### config.mk
export PLATFORM = ihp-sg13g2
export DESIGN_NAME = cpu_run_ctrl
export DESIGN_NICKNAME = d
export VERILOG_FILES = /design/src/rtl/cpu_run_ctrl.sv
export SDC_FILE = /design/constraint.sdc
export NUM_CORES = 1
export LEC_CHECK = 0
export ABC_CLOCK_PERIOD_IN_PS = 2300
export BUFFER_PORTS_ARGS = -buffer_cell sg13g2_buf_2
export CORE_UTILIZATION = 50
export CTS_CLUSTER_SIZE = 4
export DETAILED_ROUTE_END_ITERATION = 16
export PLACE_DENSITY = 0.82
export RECOVER_POWER = 100
export SYNTH_ARGS = -nofsm -noshare
export SYNTH_HDL_FRONTEND = slang
export SYNTH_SLANG_ARGS = --single-unit
### constraint.sdc
create_clock -name clk -period 2.3 [get_ports clk]
set_input_delay 0.46 -clock clk [delete_from_list [all_inputs] [get_ports clk]]
set_output_delay 0.46 -clock clk [all_outputs]
set_load 0.02 [all_outputs]
### src/rtl/cpu_run_ctrl.sv
// Run/step/breakpoint sequencer between the host command decoder and the CPU core.
// Optional watchdog is built only when RUN_CTRL_WDT_EN is defined.
module cpu_run_ctrl #(
  parameter int unsigned STEP_CYCLES = 1,
  parameter logic [23:0] WDT_CYCLES  = 24'hFFFFFF
) (
  input  logic        clk,
  input  logic        rst,
  input  logic        cmd_run,
  input  logic        cmd_resume,
  input  logic        cmd_step,
  input  logic        cmd_halt,
  input  logic [31:2] cmd_start_adr,
  input  logic        bp_en,
  input  logic [31:2] bp_adr,
  input  logic [31:0] pc_data,
  output logic        cpu_start,
  output logic [31:2] start_adr,
  output logic        quit_cmd,
  output logic        halted,
  output logic [31:2] halt_pc,
  output logic [2:0]  stop_cause,
  output logic        bp_hit
);

  typedef enum logic [1:0] {
    S_IDLE,
    S_START,
    S_RUN,
    S_STOP
  } state_t;

  typedef enum logic [2:0] {
    CAUSE_NONE = 3'd0,
    CAUSE_HOST = 3'd1,
    CAUSE_STEP = 3'd2,
    CAUSE_BP   = 3'd3,
    CAUSE_WDT  = 3'd4
  } cause_t;

  localparam logic [7:0] STEP_LAST = 8'(STEP_CYCLES - 1);

  state_t      state_q, state_d;
  cause_t      stop_cause_q, stop_cause_d;
  cause_t      run_cause;
  logic [7:0]  run_cnt_q, run_cnt_d;
  logic        step_q, step_d;
  logic        cpu_start_q, cpu_start_d;
  logic        quit_cmd_q, quit_cmd_d;
  logic        bp_hit_q, bp_hit_d;
  logic        halted_q, halted_d;
  logic [31:2] start_adr_q, start_adr_d;
  logic [31:2] halt_pc_q, halt_pc_d;
  logic        wdt_expire;
  logic        cfg_unused;

  assign cfg_unused = ^{pc_data[1:0], WDT_CYCLES};

`ifdef RUN_CTRL_WDT_EN
  localparam logic [23:0] WDT_LAST = WDT_CYCLES - 24'd1;

  logic [23:0] wdt_q, wdt_d;

  always_comb begin
    wdt_d = wdt_q;
    if (state_q == S_START) begin
      wdt_d = '0;
    end else if (state_q == S_RUN) begin
      wdt_d = wdt_q + 24'd1;
    end
  end

  assign wdt_expire = (state_q == S_RUN) && (wdt_q == WDT_LAST);

  always_ff @(posedge clk or posedge rst) begin
    if (rst) begin
      wdt_q <= '0;
    end else begin
      wdt_q <= wdt_d;
    end
  end
`else
  assign wdt_expire = 1'b0;
`endif

  // Stop conditions checked while running, highest priority first.
  always_comb begin
    run_cause = CAUSE_NONE;
    if (cmd_halt) begin
      run_cause = CAUSE_HOST;
    end else if (bp_en && (pc_data[31:2] == bp_adr) && (run_cnt_q != 8'd0)) begin
      run_cause = CAUSE_BP;
    end else if (wdt_expire) begin
      run_cause = CAUSE_WDT;
    end else if (step_q && (run_cnt_q == STEP_LAST)) begin
      run_cause = CAUSE_STEP;
    end
  end

  // NOTE: every signal gets a default before the case so no path leaves it unassigned (no latches).
  always_comb begin
    state_d      = state_q;
    run_cnt_d    = run_cnt_q;
    step_d       = step_q;
    start_adr_d  = start_adr_q;
    halt_pc_d    = halt_pc_q;
    stop_cause_d = stop_cause_q;

    unique case (state_q)
      S_IDLE: begin
        if (cmd_step || cmd_resume) begin
          start_adr_d  = halt_pc_q;
          step_d       = cmd_step;
          stop_cause_d = CAUSE_NONE;
          state_d      = S_START;
        end else if (cmd_run) begin
          start_adr_d  = cmd_start_adr;
          step_d       = 1'b0;
          stop_cause_d = CAUSE_NONE;
          state_d      = S_START;
        end
      end
      S_START: begin
        run_cnt_d = '0;
        if (cmd_halt) begin
          stop_cause_d = CAUSE_HOST;
          state_d      = S_STOP;
        end else begin
          state_d = S_RUN;
        end
      end
      S_RUN: begin
        if (run_cnt_q != 8'hFF) begin
          run_cnt_d = run_cnt_q + 8'd1;
        end
        if (run_cause != CAUSE_NONE) begin
          stop_cause_d = run_cause;
          state_d      = S_STOP;
        end
      end
      S_STOP: begin
        halt_pc_d = pc_data[31:2];
        state_d   = S_IDLE;
      end
      default: state_d = S_IDLE;
    endcase

    // Outputs are registered from the next state so they line up with it.
    cpu_start_d = (state_d == S_START);
    quit_cmd_d  = (state_d == S_STOP);
    bp_hit_d    = (state_d == S_STOP) && (stop_cause_d == CAUSE_BP);
    halted_d    = (state_d == S_IDLE);
  end

  // NOTE: sequential state uses non-blocking assignments so all flops update together.
  always_ff @(posedge clk or posedge rst) begin
    if (rst) begin
      state_q      <= S_IDLE;
      run_cnt_q    <= '0;
      step_q       <= 1'b0;
      start_adr_q  <= '0;
      halt_pc_q    <= '0;
      stop_cause_q <= CAUSE_NONE;
      cpu_start_q  <= 1'b0;
      quit_cmd_q   <= 1'b0;
      bp_hit_q     <= 1'b0;
      halted_q     <= 1'b1;
    end else begin
      state_q      <= state_d;
      run_cnt_q    <= run_cnt_d;
      step_q       <= step_d;
      start_adr_q  <= start_adr_d;
      halt_pc_q    <= halt_pc_d;
      stop_cause_q <= stop_cause_d;
      cpu_start_q  <= cpu_start_d;
      quit_cmd_q   <= quit_cmd_d;
      bp_hit_q     <= bp_hit_d;
      halted_q     <= halted_d;
    end
  end

  assign cpu_start  = cpu_start_q;
  assign start_adr  = start_adr_q;
  assign quit_cmd   = quit_cmd_q;
  assign halted     = halted_q;
  assign halt_pc    = halt_pc_q;
  assign stop_cause = stop_cause_q;
  assign bp_hit     = bp_hit_q;

endmodule
# Word-level counts from Yosys, hierarchy flattened
# Index checks and enable logic that the tools add are counted.
[totals] ff_bits=78 n_memories=0 mem_bits_rw=0 in_bits=99 latch_bits=0 output_inout_bits=67 word_cells=53 mem_bits_ro=0
[op_classes] bitwise=0 shifts=0 muxes=19 addsub=1 div=0 n_reduce_logical=14 n_eq_ne=9 n_mul=0 magnitude_cmp=0
[op_table] cell="$mux W30" n=2
[op_table] cell="$eq A30 B30 Y1" n=1
[op_table] cell="$pmux W8 S2" n=1
[op_table] cell="$mux W2" n=6
[op_table] cell="$mux W3" n=4
[op_table] cell="$pmux W3 S3" n=1
[op_table] cell="$add A8 B1 Y8 const B" n=1
[op_table] cell="$logic_not A8 Y1" n=1
[op_table] cell="$mux W8" n=1
[op_table] cell="$ne A8 B8 Y1 const B" n=1
[op_table] cell="$pmux W2 S4" n=1
[op_table] cell="$reduce_bool A8 Y1" n=1
[op_table] cell="$eq A2 B2 Y1 const B" n=3
[op_table] cell="$eq A2 B1 Y1 const B" n=2
[op_table] cell="$logic_and A1 B1 Y1" n=4
[op_table] cell="$logic_not A2 Y1" n=2
[op_table] cell="$reduce_and A2 Y1" n=2
[op_table] cell="$reduce_bool A2 Y1" n=2
[op_table] cell="$eq A3 B2 Y1 const B" n=1
[op_table] cell="$mux W1" n=3
[op_table] cell="$reduce_bool A3 Y1" n=1
[op_table] cell="$ne A2 B2 Y1 const B" n=1
[op_table] cell="$logic_or A1 B1 Y1" n=1

# Longest topological paths before layout
# Gate-level depths: netlist of the first run.
[logic_depth] word_depth=10 ltp_mapped=6 mapped_depth_nobuf=5

# Least setup slack after synthesis of the first run
# OpenSTA, ideal clock, no wires.
[synth_timing] path_type="input port to flip-flop" start="input port pc_data[25]" end="register stop_cause_q[2], in the netlist stop_cause[2]" path_slack_ns=1.039 required_time_ns=2.182 cell_stages=5 arrival_ns=1.142 path_buffers=0 path_cell_list="or2_1 -> a221oi_1 -> and4_1 -> nand4_1 -> and3_1"
[synth_between] elab_chain_len=8
[synth_lines] element="from (decl)" line="16" rtl="input logic [31:0] pc_data,"
[synth_lines] element="$eq A30 B30 Y1" line="91" rtl="end else if (bp_en && (pc_data[31:2] == bp_adr) && (run_cnt_q != 8'd0)) begin"
[synth_lines] element="$logic_and A1 B1 Y1 (2 in a row)" line="91"
[synth_lines] element="$mux W2" line="91"
[synth_lines] element="$mux W2" line="89" rtl="if (cmd_halt) begin"
[synth_lines] element="$reduce_bool A3 Y1" line="136" rtl="if (run_cause != CAUSE_NONE) begin"
[synth_lines] element="$mux W3" line="136"
[synth_lines] element="$pmux W3 S3" line="109" rtl="unique case (state_q)"
[synth_lines] element="via stop_cause_d[2]" line="44" rtl="cause_t stop_cause_q, stop_cause_d;"
[synth_lines] element="to (signal assigned)" line="174" rtl="stop_cause_q <= stop_cause_d;"
[synth_lines] element="to (decl)" line="44"
# The timed path passes the listed nets, and every way through them passes these cells.
# A chain may end at the register's enable or synchronous reset.

# Worst setup path after layout of the first run
[layout_timing] start="register state_q[1]" end="register start_adr_q (netlist bit start_adr[21])"
[layout_between] elab_chain_len=2
[layout_lines] element="from (decl)" line="43" rtl="state_t state_q, state_d;"
[layout_lines] element="from (signal assigned)" line="169" rtl="state_q <= state_d;"
[layout_lines] element="$logic_not A2 Y1" line="109"
[layout_lines] element="$reduce_and A2 Y1 (no line)"
[layout_lines] element="to (signal assigned)" line="172" rtl="start_adr_q <= start_adr_d;"
[layout_lines] element="to (decl)" line="52" rtl="logic [31:2] start_adr_q, start_adr_d;"
# Every way passes these cells.

==> Flow_metrics.wiki, run 1 <==
{| class="wikitable"
! Metric !! Value
|-
| Total negative slack for setup checks || 0 ps
|-
| Gate count of the mapped netlist || 383
|-
| Kind of capture point of the worst setup path || register
|-
| Cells resized by post-CTS repair || 0
|-
| Cell at the slowest stage of the critical path || sg13g2_dfrbpq_1
|-
| Floorplan row count || 31
|-
| Root buffer cell || sg13g2_buf_4
|-
| Pins over their fanout limit || 1
|-
| Cell type with the highest aggregate area in the netlist || sg13g2_dfrbpq_1
|-
| DIE WIDTH || 154 um
|-
| Min-delay worst type || register to register
|-
| Worst EP arrival || 1660 ps
|-
| Syn-to-layout area delta || 26.8%
|-
| Critical path fanouts, max || 8
|-
| Total I/O pin count || roughly 170
|-
| Most frequent cells after synthesis || 78 x sg13g2_dfrbpq_1, 67 x sg13g2_a21oi_1, 42 x sg13g2_nor2_1, 32 x sg13g2_nor2b_1, 30 x sg13g2_xnor2_1
|-
| Minimum clock period || about 1500 ps
|-
| Synth Net Count || 482
|-
| Number of warnings printed during yosys synthesis || 1
|-
| Launching element type of the critical path || register
|-
| Sequential Power Share || 52.2%
|-
| RePlAce Congestion || about 0.58
|-
| Worst Tran Pin Value || 330 ps
|-
| Worst-case vdd ir drop || 6.42 mV
|-
| Cts hold-fix bufs || 0
|-
| Final Power || 0.00561 W
|-
| Pin count of the biggest net entering global routing || 17
|-
| Most frequently used cell type in the post-synthesis netlist || sg13g2_dfrbpq_1
|-
| Total die area || 23600 um^2
|-
| Cells along the critical path || nor2_1, nand2b_1, inv_1, buf_1, buf_1, buf_1, nor2_1, a21oi_1
|-
| Total global routing track utilization || 10.0%
|-
| Pint || roughly 0.004 W
|-
| Number of H-tree branching levels || 4
|-
| Max-capacitance violation count || 0
|-
| Proportion of netlist area held by the largest area contributor || between 50% and 60%
|-
| Count of unique library cells instantiated by Yosys || 32
|-
| Worst Path Required || 2510 ps
|-
| Number of buffers inserted to repair setup after CTS || 0
|-
| Comb pwr share || between 30% and 40%
|-
| Initial DRT Pass Iterations || 4
|-
| Final hold violations || 0
|-
| Routed via count || 3518
|-
| Starting utilization of the core area || 50.8%
|-
| DRC violation count after routing || 0
|-
| Core occupancy in the finished layout || approximately 64%
|-
| Clock tree from TritonCTS || done
|-
| Detailed-route vias per instance || 5.99
|-
| Die boundary height || 154 um
|-
| Critical path start-end classification || register to register
|-
| Violations in the final reports || max-fanout violations
|-
| First DRT Iteration DRCs || 196
|-
| Number of well taps || 0
|-
| Num CTS Buffers || 17
|-
| I/O Buffers || 163
|-
| Top cells by area in the synthesized netlist || sg13g2_dfrbpq_1 54%, sg13g2_a21oi_1 8.6%, sg13g2_mux2_1 7.5%, sg13g2_xnor2_1 6.2%, sg13g2_nor2_1 4.3%
|-
| Total power divided by cell area || between 600 and 700 nW/um^2
|-
| Count of final setup violators || 0
|-
| Total wirelength of the detailed-routed design || approximately 17 mm
|-
| Part of the total power dissipated in the clock network || 15.7%
|-
| Switch share || between 20 and 30%
|-
| Diodes inserted || 0
|-
| Clock Path Buffers || 2
|-
| Area of the core region || 13800 um^2
|-
| Count of state elements after synthesis || 78
|-
| Cell seen most often among critical-path stages || sg13g2_buf_1
|-
| Clock latency at the later pin of the worst-skew pair || 330 ps
|-
| Final Skew || 2.74 ps
|-
| Via count of the first global-routing pass || 3709
|-
| Result of the run || finished, violations left
|-
| Detailed-route wire length per cell || slightly below 30 um
|-
| FMAX || roughly 0.69 GHz
|-
| Wire length of the first global-routing pass || 26.2 mm
|-
| Area of the mapped netlist || between 7000 and 8000 um^2
|-
| Aggregate global routing overflow || 0
|-
| Crit-path max cell delay || 240 ps
|-
| RSZ-0062 raised after global routing || false
|-
| Average cell area after synthesis || roughly 18 um^2
|-
| Final max-slew violation count || 0
|-
| Layout cell share with drive strength beyond 1 || 19.8%
|-
| HPWL Detailed || around 15 mm
|-
| Share of the yosys chip area belonging to registers || 54.3%
|-
| Ys flop type || sg13g2_dfrbpq_1
|-
| Switch Pwr || between 0.0015 and 0.002 W
|-
| DRT antenna net count || 0
|-
| Final #Nets || around 690
|-
| Worst rel slew slack || 86.8%
|-
| Initial antenna violation count || 0
|-
| Period utilisation layout || 63.2%
|-
| Leakage Power || about 360 nW
|-
| Clock slew at the register clock pins of the worst setup and hold paths || 30 ps
|-
| Num Clock Sinks || 78
|}
-- metrics by stage --
step,instance area [um^2],worst slack [ps],std cells,hold WS [ps]
finish,8910,845,587,288
global placement,8670,710,568,273
floorplan,7030,278,383,278
detailed placement,8670,690,568,278
CTS,9070,866,587,281
global route,8910,685,587,288
-- cell families (layout without fill, tap and decap cells) --
family	count (synthesis)	after routing	share of synthesized area (%)
xor+xnor	35	35	7.23
simple gates	135	135	17.5
buf+inv	27	231	2.76
flops	78	78	54.3
compound gates	78	78	10.3
mux	30	30	7.77
-- sequential cells by signal, summed over array words and instances, names as in the netlist --
register,count
bp_hit,1
cpu_start,1
halt_pc,30
halted,1
quit_cmd,1
run_cnt_q,8
start_adr,30
state_q,2
step_q,1
stop_cause,3
-- critical path, delay by kind of cell, from the launching register on --
kind                   cells  cell delay, ps
AO/OA/AOI/OAI              1              60
buffers and inverters      4             690
flip-flops                 1             240
AND/OR/NAND/NOR            3             340
-- layout make-up --
cell class                 instances  area [um^2]
clock inverter                     2         10.9
inverter                           9         49.0
timing repair buffer             203         1640
multi-input combinational        278         3000
fill                             712         4920
clock buffer                      17          392
sequential                        78         3820
-- power by group through the flow --
stage	clock network (W)	registers, W	logic, W
final	0.000878	0.00293	0.00180
after global routing	0.000947	0.00299	0.00198
after CTS	0.000894	0.00295	0.00194
after detailed placement	0	0.00296	0.00192
after global placement	0	0.00293	0.00188
after floorplan	0	0.00320	0.000898
-- cells in the final DEF, fill, tap and decap left out, types with 7 or more instances in the layout --
cell type and n:
sg13g2_nand4_1 12, sg13g2_dfrbpq_1 78, sg13g2_xnor2_1 30, sg13g2_nand2b_1 7, sg13g2_nor2b_1 32, sg13g2_nor2_1 42, sg13g2_buf_1 109, sg13g2_buf_2 94
sg13g2_mux2_1 29, sg13g2_a21oi_1 67, sg13g2_inv_1 11, sg13g2_buf_8 16, sg13g2_nand2_1 14
-- worst paths after layout --
kind | from | end | slack (ps) | cells past startpoint
setup / recovery | state_q[1] | start_adr[21] | 850 | 8
hold / removal | stop_cause[2] | stop_cause[2] | 290 | 1
setup reg to reg | state_q[1] | start_adr[21] | 850 | 8
hold reg to reg | stop_cause[2] | stop_cause[2] | 290 | 1
max in group asynchronous | rst | start_adr[21] | 1140 | 5
min in group asynchronous | rst | run_cnt_q[0] | 450 | 2
-- layer usage --
layer / up-vias / routed length (um) / GRT usage [%]
Metal1: 1791 / - / -
Metal2: 1629 / 9040 / 25.6
Metal3: 98 / 7430 / 15.0
Metal4: 0 / 947 / 1.03
Metal5: - / 0 / 0
(Power assumes the default switching activity.)
==> run 2, diff against run 1 <==
--- a/config.mk
+++ b/config.mk
@@ -5,7 +5,7 @@
 export SDC_FILE = /design/constraint.sdc
 export NUM_CORES = 1
 export LEC_CHECK = 0
-export ABC_CLOCK_PERIOD_IN_PS = 2300
+export ABC_CLOCK_PERIOD_IN_PS = 1450
 export BUFFER_PORTS_ARGS = -buffer_cell sg13g2_buf_2
 export CORE_UTILIZATION = 50
 export CTS_CLUSTER_SIZE = 4
==> constraint.sdc (replaced) <==
create_clock -name clk -period 1.45 [get_ports clk]
set_input_delay 0.29 -clock clk [delete_from_list [all_inputs] [get_ports clk]]
set_output_delay 0.29 -clock clk [all_outputs]
set_load 0.02 [all_outputs]
==> Flow_metrics.wiki, run 2 (synthesis gave the netlist of run 1 again) <==
{| class="wikitable"
! Metric !! Value
|-
| Pins over their fanout limit || 1
|-
| RSZ-0062 raised after global routing || false
|-
| Floorplan row count || 31
|-
| Detailed-route vias per instance || 5.79
|-
| Number of buffers inserted to repair setup after CTS || 0
|-
| Root buffer cell || sg13g2_buf_4
|-
| Most frequent standard cell in the layout excluding fill and tap cells || sg13g2_buf_1
|-
| Die boundary height || 154 um
|-
| Register-to-Register Setup Slack || 170 ps
|-
| Via count of the first global-routing pass || 3632
|-
| Critical R2R Capture || run_cnt_q[0]
|-
| Result of the run || finished, violations left
|-
| Kind of capture point of the worst setup path || register
|-
| Syn-to-layout area delta || 27.9%
|-
| RePlAce Congestion || 0.572
|-
| R2r startpoint || run_cnt_q[0]
|-
| FMAX || 0.782 GHz
|-
| Cells along the critical path || nand3_1, nor3_1, nand2b_1, nand3_1, o21ai_1
|-
| Pin count of the biggest net entering global routing || 17
|-
| Routed via count || 3431
|-
| Worst Tran Pin Value || 356 ps
|-
| Area of the core region || 13800 um^2
|-
| Leakage Power || 358 nW
|-
| Aggregate global routing overflow || 0
|-
| Destination of the worst hold path || bp_hit
|-
| Detailed-route wire length per cell || 28.7 um
|-
| Worst Path Required || between 1500 and 2000 ps
|-
| Total power divided by cell area || 991 nW/um^2
|-
| Total die area || between 20000 and 25000 um^2
|-
| Number of well taps || 0
|-
| First element of the critical path || run_cnt_q[0]
|-
| Final hold violations || 0
|-
| Top layer reached by signal wires || Metal4
|-
| Final #Nets || 692
|-
| DIE WIDTH || ~150 um
|-
| Total negative slack for setup checks || 0 ps
|-
| Diodes inserted || 0
|-
| Total area of sequential cells || 3820 um^2
|-
| Initial antenna violation count || 0
|-
| Placed cells || around 570
|-
| Cell at the slowest stage of the critical path || sg13g2_nor3_1
|-
| Clock Path Buffers || 2
|-
| Top library cells by usage in the layout, fill and taps aside || 113 x sg13g2_buf_1, 95 x sg13g2_buf_2, 78 x sg13g2_dfrbpq_1
|-
| Critical path start-end classification || register to register
|-
| Sum of Metal3 wire segment lengths after detailed routing || ~7.2 mm
|-
| Max-capacitance violation count || 0
|-
| HPWL Detailed || 14.4 mm
|-
| Pre-CTS setup slack || 65.9 ps
|-
| Cts hold-fix bufs || 0
|-
| Multi-input gate area in the final layout || 3010 um^2
|-
| Routed wl Metal4 || 617 um
|-
| Clock tree from TritonCTS || done
|-
| Metal2 wire length || 9.20 mm
|-
| DRC violation count after routing || 0
|-
| Final max-slew violation count || 0
|-
| Worst-case vdd ir drop || 15.2 mV
|-
| Starting utilization of the core area || 50.8%
|-
| Worst EP arrival || 1470 ps
|-
| Num CTS Buffers || 17
|-
| Critical path fanouts, max || 6
|-
| Worst min-delay path startpoint || cmd_halt
|-
| Violations in the final reports || max-fanout violations
|-
| Count of final setup violators || 0
|-
| Final Power || slightly below 0.009 W
|-
| Number of buffer and inverter instances along the worst setup path || 0
|-
| Minimum clock period || 1280 ps
|-
| Worst rel slew slack || between 80% and 90%
|-
| Period utilisation layout || 88.2%
|-
| Wire length of the first global-routing pass || 25.4 mm
|-
| Worst hold path cell count || 2
|-
| Number of cells on the worst reg-to-reg path || 5
|-
| Total I/O pin count || 166
|-
| Cell seen most often among critical-path stages || sg13g2_nand3_1
|-
| DRT antenna net count || 0
|-
| I/O Buffers || 163
|-
| Non-Filler Instances || 593
|-
| Min-delay worst type || input pin to register
|-
| PnR worst setup slack || 171 ps
|-
| Clock slew at the register clock pins of the worst setup and hold paths || 30 ps
|-
| First DRT Iteration DRCs || 153
|-
| Fillers || 717
|-
| Layout cell share with drive strength beyond 1 || 20.2%
|-
| Initial DRT Pass Iterations || 4
|-
| Total global routing track utilization || 9.75%
|-
| Final Skew || 4.95 ps
|-
| Crit-path max cell delay || around 310 ps
|-
| Total wirelength of the detailed-routed design || 17.0 mm
|-
| Number of H-tree branching levels || 4
|-
| Launching element type of the critical path || register
|-
| Num Clock Sinks || 78
|-
| Clock latency at the later pin of the worst-skew pair || 330 ps
|-
| Cells resized by post-CTS repair || 0
|-
| Family with the most delay on the worst path || simple AND/OR/NAND/NOR gates
|}
run 2: stage by stage:
stage	area (um^2)	utilization, %	hold slack [ps]
after floorplan	7030	-	278
after global placement	8730	63.1	273
after detailed placement	8730	63.1	277
after CTS	9140	66.0	117
after global routing	8990	65.0	127
final	8990	65.0	128
run 2: worst max path at each step:
stage | endpoint | slack [ps] | depth (start not counted)
2_1_floorplan | bp_hit | 270 | 1
3_3_place_gp | bp_hit | 140 | 6
3_5_place_dp | bp_hit | 70 | 6
4_1_cts | stop_cause[2] | 260 | 6
5_1_grt | run_cnt_q[0] | 90 | 5
6_report | run_cnt_q[0] | 170 | 5
run 2: power by group:
| group | total [W] | switching (W) | internal (W) |
|---|---|---|---|
| Sequential | 0.00465 | 0.000401 | 0.00425 |
| Combinational | 0.00288 | 0.00163 | 0.00125 |
| Clock | 0.00138 | 0.000543 | 0.000835 |
run 2: cell type report:
| class | instances | area share [%] |
|---|---|---|
| Clock buffer | 17 | 4.36 |
| Timing Repair Buffer | 209 | 19.0 |
| Multi-Input combinational cell | 278 | 33.5 |
| Clock inverter | 2 | 0.121 |
| Sequential cell | 78 | 42.5 |
| Inverter | 9 | 0.605 |
run 2: routing by layer:
metal,vias up,GRT usage (%)
Metal1,1805,-
Metal2,1554,25.3
Metal3,72,14.4
Metal4,0,0.700
Metal5,-,0
==> run 3, diff against run 2 <==
--- a/config.mk
+++ b/config.mk
@@ -7,11 +7,14 @@
 export LEC_CHECK = 0
 export ABC_CLOCK_PERIOD_IN_PS = 1450
 export BUFFER_PORTS_ARGS = -buffer_cell sg13g2_buf_2
-export CORE_UTILIZATION = 50
+export CELL_PAD_IN_SITES_DETAIL_PLACEMENT = 0
+export CELL_PAD_IN_SITES_GLOBAL_PLACEMENT = 1
+export CORE_UTILIZATION = 39
 export CTS_CLUSTER_SIZE = 4
 export DETAILED_ROUTE_END_ITERATION = 16
-export PLACE_DENSITY = 0.82
+export PLACE_DENSITY_LB_ADDON = 0.1
 export RECOVER_POWER = 100
+export SETUP_SLACK_MARGIN = 0.4
 export SYNTH_ARGS = -nofsm -noshare
 export SYNTH_HDL_FRONTEND = slang
 export SYNTH_SLANG_ARGS = --single-unit
==> Flow_metrics.wiki, run 3 (synthesis gave the netlist of run 1 again) <==
{| class="wikitable"
! Metric !! Value
|-
| Result of the run || finished, violations left
|-
| Violations in the final reports || max-fanout violations
|-
| Num CTS Buffers || 17
|-
| Total I/O pin count || 166
|-
| Kind of capture point of the worst setup path || register
|-
| Final hold violations || 0
|-
| Clock latency at the later pin of the worst-skew pair || 330 ps
|-
| I/O Buffers || 163
|-
| Detailed-route wire length per cell || 28.7 um
|-
| Final Skew || about 3.3 ps
|-
| Worst EP arrival || 1350 ps
|-
| Worst hold path cell count || 2
|-
| Syn-to-layout area delta || 31.2%
|-
| Layout cell share with drive strength beyond 1 || 23.3%
|-
| Multi-input gate area in the final layout || 3020 um^2
|-
| Leakage Power || 572 nW
|-
| Final max-slew violation count || 0
|-
| Minimum clock period || 1130 ps
|-
| Most frequent standard cell in the layout excluding fill and tap cells || sg13g2_buf_1
|-
| Min-delay worst type || input pin to register
|-
| Top library cells by usage in the layout, fill and taps aside || 121 x sg13g2_buf_1, 101 x sg13g2_buf_2, 68 x sg13g2_dfrbpq_1
|-
| Number of well taps || 0
|-
| Pre-CTS setup slack || 74.3 ps
|-
| Num Clock Sinks || 78
|-
| Diodes inserted || 0
|-
| Total global routing track utilization || under 10%
|-
| Floorplan row count || 35
|-
| Critical path fanouts, max || 8
|-
| Total wirelength of the detailed-routed design || 17.6 mm
|-
| DRT antenna net count || 0
|-
| RSZ-0062 raised after global routing || true
|-
| Die boundary height || 169 um
|-
| FMAX || 0.882 GHz
|-
| Fillers || ~1100
|-
| Wire length of the first global-routing pass || around 26 mm
|-
| Initial DRT Pass Iterations || 4
|-
| Area of the core region || ~18000 um^2
|-
| Worst Tran Pin Value || 258 ps
|-
| HPWL Detailed || ~15 mm
|-
| Final #Nets || 712
|-
| Clock Path Buffers || 2
|-
| Total power divided by cell area || 981 nW/um^2
|-
| Destination of the worst hold path || bp_hit
|-
| Worst-case vdd ir drop || between 10 and 15 mV
|-
| DRC violation count after routing || 0
|-
| Register-to-Register Setup Slack || 320 ps
|-
| Initial antenna violation count || 0
|-
| Clock slew at the register clock pins of the worst setup and hold paths || 30 ps
|-
| Critical path start-end classification || register to register
|-
| Post-route design area || slightly above 9000 um^2
|-
| Worst Path Required || around 1700 ps
|-
| Detailed-route vias per instance || 5.58
|-
| Starting utilization of the core area || 39.7%
|-
| Launching element type of the critical path || register
|-
| R2r startpoint || state_q[0]
|-
| Worst min-delay path startpoint || cmd_halt
|-
| Root buffer cell || sg13g2_buf_4
|-
| Total area of sequential cells || 3840 um^2
|-
| Aggregate global routing overflow || 0
|-
| Routed via count || roughly 3400
|-
| Pin count of the biggest net entering global routing || 17
|-
| Placed Instance Area || 8730 um^2
|-
| Critical R2R Capture || stop_cause[2]
|-
| Total negative slack for setup checks || 0 ps
|-
| Pins over their fanout limit || 1
|-
| Period utilisation layout || about four fifths
|-
| Worst rel slew slack || around nine tenths
|-
| Count of final setup violators || 0
|-
| Number of cells on the worst reg-to-reg path || 7
|-
| First DRT Iteration DRCs || 87
|-
| PnR worst setup slack || 316 ps
|-
| Cts hold-fix bufs || 0
|-
| Number of H-tree branching levels || 4
|-
| Via count of the first global-routing pass || 3657
|-
| RePlAce Congestion || 0.558
|-
| DIE WIDTH || 169 um
|-
| Max-capacitance violation count || 0
|-
| Total die area || ~29000 um^2
|-
| Clock tree from TritonCTS || done
|}
[run 3: cell types whose count changed in the layout (fill, tap and decap cells not counted), moves of 5 or more]
| cell | delta |
|---|---|
| sg13g2_buf_2 | +6 |
| sg13g2_dfrbpq_1 | -10 |
| sg13g2_buf_1 | +8 |
| sg13g2_dfrbpq_2 | +10 |
| sg13g2_buf_4 | +5 |
[run 3: critical path, cell delays in order (launching register included)]
cell             delay, ps
sg13g2_dfrbpq_2        230
sg13g2_buf_1           140
sg13g2_inv_1            80
sg13g2_nand2_1         100
sg13g2_buf_1           130
sg13g2_a21oi_1          70
sg13g2_nor3_1          130
sg13g2_and3_1          150
[run 3: timing repair]
action	CTS	global route
cloned	0	0
setup buffers	9	13
pin swaps	6	13
setup endpoints to repair	59	58
gates resized for setup	18	17
[run 3: layout make-up]
cell class / instances / area share, %
sequential: 78 / 41.6
multi-input combinational: 278 / 32.7
timing repair buffer: 229 / 20.7
clock buffer: 17 / 4.25
inverter: 9 / 0.531
clock inverter: 2 / 0.118
[run 3: routing by layer]
metal / vias up / track usage, % / wire length [um]
Metal4: 3 / 0.143 / 277
Metal1: 1846 / - / -
Metal5: - / 0 / 17
Metal3: 40 / 13.8 / 8170
Metal2: 1534 / 19.6 / 9110
[run 3: through the flow]
stage / cells / util [%] / hold slack [ps] / power (W)
finish: 613 / 52.1 / 119 / 0.00905
floorplan: 383 / - / 278 / 0.00649
global placement: 571 / 49.2 / 270 / 0.00774
global route: 613 / 52.1 / 92.3 / 0.00957
detailed placement: 572 / 49.2 / 276 / 0.00778
CTS: 600 / 52.2 / 106 / 0.00926
[run 3: power breakdown]
| group | total (W) | switching (W) | internal [W] |
|---|---|---|---|
| logic | 0.00301 | 0.00164 | 0.00136 |
| clock network | 0.00139 | 0.000559 | 0.000834 |
| registers | 0.00465 | 0.000389 | 0.00426 |
| total | 0.00905 | 0.00259 | 0.00646 |
[run 3: worst max-delay path by stage]
stage,start,endpoint,slack [ps],cells past startpoint
after global placement,pc_data[5],bp_hit,60,6
after global routing,state_q[0],start_adr[22],200,7
final,state_q[0],stop_cause[2],320,7
after CTS,run_cnt_q[7],stop_cause[2],400,6
after floorplan,pc_data[25],stop_cause[2],390,5
after detailed placement,pc_data[28],bp_hit,70,6
